File: src/rtl/mem_bus_arbiter.sv
// Memory bus arbiter: shares the external block bus between I-cache refill,
// D-cache refill/write-back and the DMA controller (BR/BG handshake).
module mem_bus_arbiter #(
  parameter int LATENCY    = 4,
  parameter int ADDR_WIDTH = 16
) (
  input  logic                  clk,
  input  logic                  reset_n,
  input  logic                  i_req,
  input  logic [ADDR_WIDTH-1:0] i_addr,
  output logic                  i_ready,
  input  logic                  d_req,
  input  logic                  d_write,
  input  logic [ADDR_WIDTH-1:0] d_addr,
  output logic                  d_ready,
  input  logic                  br,
  output logic                  bg,
  output logic                  mem_read,
  output logic                  mem_write,
  output logic [ADDR_WIDTH-1:0] mem_addr,
  output logic [1:0]            mem_sel,
  output logic                  busy
);

  localparam int CNT_W = $clog2(LATENCY) + 1;
  localparam logic [CNT_W-1:0] CNT_LOAD = CNT_W'(LATENCY - 1);
  localparam logic [CNT_W-1:0] CNT_ONE  = CNT_W'(1);

  typedef enum logic [1:0] {
    IDLE      = 2'd0,
    SERVE_I   = 2'd1,
    SERVE_D   = 2'd2,
    GRANT_DMA = 2'd3
  } state_t;

  state_t                state, state_nxt;
  logic [CNT_W-1:0]      cnt, cnt_nxt;
  logic                  last_dma, last_dma_nxt;
  logic [ADDR_WIDTH-1:0] addr_lat, addr_nxt;
  logic                  wr_lat, wr_nxt;

  logic cache_first;
  logic acc_dma;
  logic acc_d;
  logic acc_i;

  // After a DMA tenure any pending cache request goes first, so neither side starves.
  always_comb begin
    cache_first = last_dma && (d_req || i_req);
    acc_dma     = br && !cache_first;
    acc_d       = d_req && !acc_dma;
    acc_i       = i_req && !d_req && !acc_dma;
  end

  always_comb begin
    state_nxt    = state;
    cnt_nxt      = cnt;
    last_dma_nxt = last_dma;
    addr_nxt     = addr_lat;
    wr_nxt       = wr_lat;
    case (state)
      IDLE: begin
        if (acc_dma) begin
          state_nxt    = GRANT_DMA;
          last_dma_nxt = 1'b1;
        end else if (acc_d) begin
          state_nxt    = SERVE_D;
          cnt_nxt      = CNT_LOAD;
          addr_nxt     = d_addr;
          wr_nxt       = d_write;
          last_dma_nxt = 1'b0;
        end else if (acc_i) begin
          state_nxt    = SERVE_I;
          cnt_nxt      = CNT_LOAD;
          addr_nxt     = i_addr;
          wr_nxt       = 1'b0;
          last_dma_nxt = 1'b0;
        end
      end
      SERVE_I, SERVE_D: begin
        if (cnt == '0) begin
          state_nxt = IDLE;
        end else begin
          cnt_nxt = cnt - CNT_ONE;
        end
      end
      GRANT_DMA: begin
        if (!br) begin
          state_nxt = IDLE;
        end
      end
      default: state_nxt = IDLE;
    endcase
  end

  always_ff @(posedge clk or negedge reset_n) begin
    if (!reset_n) begin
      state    <= IDLE;
      cnt      <= '0;
      last_dma <= 1'b0;
      addr_lat <= '0;
      wr_lat   <= 1'b0;
    end else begin
      state    <= state_nxt;
      cnt      <= cnt_nxt;
      last_dma <= last_dma_nxt;
      addr_lat <= addr_nxt;
      wr_lat   <= wr_nxt;
    end
  end

  // Outputs depend on state only; during DMA the controller drives the bus itself.
  always_comb begin
    i_ready   = 1'b0;
    d_ready   = 1'b0;
    bg        = 1'b0;
    mem_read  = 1'b0;
    mem_write = 1'b0;
    mem_addr  = '0;
    mem_sel   = 2'd0;
    busy      = (state != IDLE);
    case (state)
      SERVE_I: begin
        mem_sel  = 2'd1;
        mem_addr = addr_lat;
        mem_read = 1'b1;
        i_ready  = (cnt == '0);
      end
      SERVE_D: begin
        mem_sel   = 2'd2;
        mem_addr  = addr_lat;
        mem_read  = !wr_lat;
        mem_write = wr_lat;
        d_ready   = (cnt == '0);
      end
      GRANT_DMA: begin
        mem_sel = 2'd3;
        bg      = 1'b1;
      end
      default: ;
    endcase
  end

endmodule

File: config.mk
export PLATFORM = asap7
export DESIGN_NAME = mem_bus_arbiter
export DESIGN_NICKNAME = d
export VERILOG_FILES = /design/src/rtl/mem_bus_arbiter.sv
export SDC_FILE = /design/constraint.sdc
export NUM_CORES = 1
export LEC_CHECK = 0
export ABC_AREA = 1
export BUFFER_PORTS_ARGS = -buffer_cell BUFx2_ASAP7_75t_R
export CORE_MARGIN = 1
export CORE_UTILIZATION = 52
export CORNER = TC
export DETAILED_ROUTE_END_ITERATION = 6
export PLACE_DENSITY = 0.78
export SLEW_MARGIN = 20
export SYNTH_ARGS = -nofsm -noshare
export SYNTH_HDL_FRONTEND = slang
export SYNTH_SLANG_ARGS = --single-unit
File: constraint.sdc
# times in ps, capacitances in fF
create_clock -name clk -period 254 [get_ports clk]
set_input_delay 0 -clock clk [delete_from_list [all_inputs] [get_ports clk]]
set_output_delay 0 -clock clk [all_outputs]
set_load 2 [all_outputs]
==> run metrics, run 1 <==
Initial Util 0.542; #FFs+latches synth 23; # DRC 0; hold_ws -0.156 ps; VDD IR max between 7 and 8 mV; diodes inserted 0; Cell Rows 24; DIE HEIGHT 8.73 µm; core box area between 40 and 50 µm²; Final Hold Fails 1; Worst Path Buf+Inv 2; Lkg Pwr between 20 and 30 nW; Total GRT Usage 0.113; port bufs just over 60; synth unique cells 23; setup_tns 0 ps; crit path kind register to output port; First-pass DRT Iterations 4; FFs w/ async S/R, synth 1.00; top cells by area, synth DFFASRHQNx1, OAI21x1, AOI21x1, AO21x1, NOR2x1; Die W slightly below 9 µm; post-synth top area share 0.371; clk buf depth 2; syn avg cell area between 0.1 and 0.15 µm²; failing checks negative hold slack; clock-pin slew on the worst setup and hold paths roughly 43 ps; Syn. warnings 1; placed instance area roughly 30 µm²; Post-Syn Area approximately 24 µm²; Design Area, Final ~38 µm²; Slew headroom 0.673; Setup crit end kind output port; f_max between 4000 and 5000 MHz; Arrival @ worst endpoint 249 ps; RSZ-0062 raised after global routing yes; H-tree levels 1; num ports between 60 and 70; most common cell in the synthesized netlist OAI21x1; post-DR wirelength/cell 1.70 µm; crit share post-route 0.979; status complete, but fails checks; die area 76.2 µm²; Root Driver BUFx2; fill cell instance count of the final layout around 160; first-pass GRT wire length around 1.1 mm; CP top delay family flip-flops; post-detail-place hpwl between 300 and 400 µm; Synth area leader DFFASRHQNx1; Worst-Margin Slew between 100 and 150 ps; grt ovf 0; nets 391; CP required about 250 ps; Hold Path Class input pin to register; largest net degree at the start of global routing 29; later-pin clock latency in the skew report between 40 and 50 ps; sequential share of the synthesized area 0.371; Layout Skew roughly 4.4 ps; post-route minimum period approximately 250 ps; clock buffer count from CTS 3; CTS tree built; Worst path max stage delay roughly 86 ps; Syn Inst Count ~170; Via-to-Cell Ratio 6.10; GPL Wtd Cong just over 0.5; pwr dens roughly 24,000 nW/µm²; DRT iter0 DRCs between 40 and 50; post-route ant nets 0; Max FO, Critical Path 8; critical path's slowest cell DFFASRHQNx1; crit start category register; crit path cell chain XNOR2x2 > BUFx6f > NOR2x1 > BUFx2; Max-Cap Viols 0; area delta synth->final 61.8%; WL final roughly 680 µm; Synth top cells by count OAI21x1, DFFASRHQNx1, AO21x1, AOI21x1, NOR2x1; clk sink count 23; ys flop type DFFASRHQNx1; final setup vio count 0; vias in the first global route roughly 2,400; share of layout cells above drive strength 1 0.545; Slew Limit Fails 0; final core utilization 0.877; Vias 2,438
==> placed cells by master, fill, tap and decap left out, drive strengths merged <==
| cell type | netlist | routed |
|---|---|---|
| BUF | 12 | 177 |
| OAI21 | 41 | 41 |
| DFFASRHQN | 23 | 23 |
| TIEHI | 1 | 23 |
| AO21 | 21 | 21 |
| NOR2 | 20 | 20 |
| AOI21 | 18 | 18 |
| NAND2 | 7 | 7 |
| INV | 6 | 6 |
| AND3 | 3 | 3 |
| AND2 | 3 | 3 |
| OR2 | 3 | 3 |
| XOR2 | 2 | 2 |
| XNOR2 | 1 | 1 |
| NAND3 | 1 | 1 |
| OAI22 | 1 | 1 |
| AOI211 | 1 | 1 |
| NOR3 | 1 | 1 |
==> routing by layer <==
layer	wire length (µm)	GRT usage	vias to the layer above
M4	88	0.0343	37
M2	199	0.231	1288
M1	-	-	915
M7	0	0	-
M6	0	0	0
M3	361	0.250	198
M5	31	0.0314	0
==> per-stage QoR <==
step	total power, mW	setup slack, ps	std cells
6_report	0.899	5.36	400
2_1_floorplan	0.642	29.2	187
4_1_cts	0.873	3.27	398
3_3_place_gp	0.757	20.8	295
3_5_place_dp	0.761	15.0	295
5_1_grt	0.927	-0.829	400
==> state kept, by name (all words and copies together) (netlist names) <==
name,count
wr_lat,1
state,2
addr_lat,16
last_dma,1
cnt,3
==> worst reg2reg max path, stage by stage, from the launching register on <==
cell and delay (ps):
DFFASRHQNx1 86, NAND2x2 28, AOI211x1 30, BUFx5 40, OAI21x1 18, OAI21x1 14, BUFx2 19
==> cell type report <==
class	count	area (µm²)	area share
Sequential cell	23	8.72	0.229
Multi-Input combinational cell	123	13.2	0.348
Tie cell	23	1.01	0.0264
Timing Repair Buffer	173	13.0	0.342
Tap cell	48	1.40	0.0368
Inverter	6	0.277	0.00728
Clock buffer	4	0.423	0.0111
==> final timing paths <==
kind	startpoint	slack, ps	end	cells after the start
worst max-delay path	state[0]	5	mem_addr[6]	4
worst min-delay path	d_addr[4]	-0.2	addr_lat[4]	5
worst max register to register	state[0]	6	addr_lat[15]	6
worst min register to register	cnt[2]	57	cnt[2]	1
max in group asynchronous	reset_n	221	addr_lat[11]	4
min in group asynchronous	reset_n	4	addr_lat[12]	4
==> power by group <==
group / total, mW / leakage, nW / switching, mW / internal [mW]
Clock: 0.0628 / 0.512 / 0.0340 / 0.0288
Combinational: 0.606 / 22.8 / 0.327 / 0.279
Sequential: 0.230 / 3.93 / 0.0504 / 0.180
==> repair_timing <==
action                     4_1_cts  5_1_grt
hold buffers                    97        0
resized for setup                2        3
pin swaps                        1        1
setup endpoints to repair       14       16
hold endpoints to repair        43        0
setup buffers                    2        2
==> cells by family after synthesis <==
family	Yosys count	synth area share
XOR/XNOR	3	0.0204
AO/OA/AOI/OAI	82	0.385
AND/OR/NAND/NOR	38	0.157
flip-flops	23	0.371
buffers and inverters	18	0.0651
other	1	0.00186
No activity file was read; power rests on OpenSTA's default activity.
==> inputs of run 2 (changes only) <==
--- a/config.mk
+++ b/config.mk
@@ -8,10 +8,10 @@
 export ABC_AREA = 1
 export BUFFER_PORTS_ARGS = -buffer_cell BUFx2_ASAP7_75t_R
 export CORE_MARGIN = 1
-export CORE_UTILIZATION = 52
+export CORE_UTILIZATION = 40
 export CORNER = TC
 export DETAILED_ROUTE_END_ITERATION = 6
-export PLACE_DENSITY = 0.78
+export PLACE_DENSITY = 0.62
 export SLEW_MARGIN = 20
 export SYNTH_ARGS = -nofsm -noshare
 export SYNTH_HDL_FRONTEND = slang
==> run metrics, run 2 (synthesized netlist as in run 1, its figures left out) <==
Max FO, Critical Path 6 (-2); # DRC 0 (unchanged); Worst-Margin Slew 108 ps (+2.99 ps); M3 Wirelength 310 µm (-14%); clk buf depth 2 (unchanged); Setup crit end kind output port; CP required 254 ps (about the same); critical path's slowest cell DFFASRHQNx1; failing checks negative hold slack; Post-Place Cells 303 (+2.7%); post-DR wirelength/cell 1.46 µm (-14%); multi-input logic area 13.2 µm² (unchanged); share of layout cells above drive strength 1 0.556 (+0.0101); Flop pwr share 0.240 (-0.016); hold_ws -0.110 ps (+0.0461 ps); first-pass GRT wire length 1.03 mm (-7.9%); vias in the first global route 2,343 (-3.2%); Arrival @ worst endpoint 248 ps (about the same); Initial Util 0.409 (-0.134); num ports 62 (unchanged); Worst path max stage delay 68 ps (-17 ps); Reg area 8.72 µm² (unchanged); DRT M2 WL 205 µm (+3.0%); Slew Limit Fails 0 (unchanged); post-detail-place hpwl 403 µm (+2.3%); port bufs 61 (unchanged); switch share 0.442 (-0.0159); M4 WL 63 µm (-28%); Die W 9.67 µm (+11%); GPL Wtd Cong 0.520 (+2.3%); clock-pin slew on the worst setup and hold paths 42 ps (about the same); max reg flops 16 (unchanged); Most Frequent Cell on Critical Path BUFx3; Worst Path Buf+Inv 3 (+1); CP top delay family buffers and inverters; commonest non-fill, non-tap cells in the layout BUFx2, OAI21x1, DFFASRHQNx1, TIEHIx1; crit path cell chain BUFx3 > XNOR2x2 > BUFx3 > NOR2x1 > BUFx2; f_max 4040 MHz (+0.35%); pwr dens 23,900 nW/µm² (+1.3%); Top reg by flops addr_lat; nets 399 (+2.0%); Cell Rows 28 (+17%); Total GRT Usage 0.0871 (-0.0263); status complete, but fails checks; Clock Power Share 0.068 (-0.002); most common cell after layout, fill and taps aside BUFx2; non-filler cells, final 416 (+4.0%); Max-Cap Viols 0 (unchanged); VDD IR max 5.61 mV (-25%); DRT iter0 DRCs 30 (-27%); post-route minimum period 248 ps (-0.866 ps); largest net degree at the start of global routing 25 (-14%); clock buffer count from CTS 3 (unchanged); crit path kind register to output port; fill cell instance count of the final layout 332 (+110%); crit share post-route 0.975 (-0.00341); diodes inserted 0 (unchanged); area delta synth->final 65.4%; final setup vio count 0 (unchanged); Final Hold Fails 1 (unchanged); crit start category register; top flop regs addr_lat (16), cnt (3), state (2); Slew headroom 0.664 (-0.00933); clk sink count 23 (unchanged); P_int 0.520 mW (+6.7%); core box area 57.6 µm² (+33%); placed instance area 30.3 µm² (+0.78%); Root Driver BUFx2; Hold Path Class input pin to register; later-pin clock latency in the skew report 49 ps (about the same); Design Area, Final 38.9 µm² (+2.3%); DIE HEIGHT 9.67 µm (+11%); final core utilization 0.676 (-0.201); First-pass DRT Iterations 2 (-2); power share of the combinational group 0.692 (+0.018); H-tree levels 1 (unchanged); die area 93.5 µm² (+23%); RSZ-0062 raised after global routing yes; Layout Skew 4.60 ps (+0.244 ps); Vias 2,354 (-3.4%); net switching power figure 0.411 mW (about the same); CTS tree built; grt ovf 0 (unchanged); Via-to-Cell Ratio 5.66 (-7.2%); post-route ant nets 0 (unchanged); WL final 607 µm (-11%); Highest Signal Layer M5; Lkg Pwr 28.1 nW (+3.3%)
==> run 2: changes by cell type in the layout (fill, tap and decap cells not counted) <==
cell / before / now
BUFx3: 11 / 20
BUFx2: 161 / 162
BUFx4f: 1 / 0
BUFx5: 1 / 0
==> run 2: what timing repair did <==
item / CTS / global route
setup endpoints to repair: 16 / 20
setup buffers: 5 / 2
gates resized for setup: 2 / 5
hold buffers: 101 / 1
cloned: 0 / 0
hold endpoints to repair: 43 / 1
==> run 2: final timing paths <==
check,startpoint,endpoint,slack [ps],cells past startpoint
hold / removal,i_req,last_dma,-0.1,4
setup / recovery,state[0],mem_addr[15],6,5
min in group asynchronous,reset_n,wr_lat,0.9,4
setup reg to reg,state[1],addr_lat[7],8,7
hold reg to reg,cnt[2],cnt[2],56,1
max in group asynchronous,reset_n,addr_lat[8],220,4
==> run 2: per-layer routing <==
metal / track usage / vias up
M2: 0.180 / 1239
M6: 0 / 0
M4: 0.0308 / 38
M1: - / 931
M5: 0.0274 / 0
M7: 0 / -
M3: 0.184 / 146
==> run 2: worst register-to-register path, delay by kind of cell, from the launching register on <==
| kind | cells | stage delay, ps |
|---|---|---|
| buffers and inverters | 3 | 79 |
| flip-flops | 1 | 73 |
| AO/OA/AOI/OAI | 3 | 67 |
| AND/OR/NAND/NOR | 1 | 12 |
==> run 2: power groups by stage <==
stage	registers, mW	clock network, mW	logic (mW)
after floorplan	0.223	0	0.419
after global placement	0.234	0	0.528
after detailed placement	0.235	0	0.530
after CTS	0.226	0.0634	0.631
after global routing	0.228	0.0663	0.675
final	0.224	0.0630	0.644
==> run 2: layout make-up <==
| class | instances | share of cell area |
|---|---|---|
| Timing Repair Buffer | 181 | 0.350 |
| Multi-Input combinational cell | 123 | 0.340 |
| Tap cell | 56 | 0.0419 |
| Clock buffer | 4 | 0.0109 |
| Tie cell | 23 | 0.0258 |
| Inverter | 6 | 0.00712 |
| Sequential cell | 23 | 0.224 |
==> run 2: through the flow <==
stage / setup TNS [ps] / hold WS [ps] / setup WS (ps) / power [mW]
after global routing: -14.4 / 0.815 / -2.81 / 0.969
after global placement: 0 / 20.0 / 23.5 / 0.762
after floorplan: 0 / -21.2 / 29.2 / 0.642
final: 0 / -0.110 / 6.22 / 0.931
after detailed placement: 0 / 20.1 / 20.6 / 0.765
after CTS: 0 / -17.5 / 5.73 / 0.919
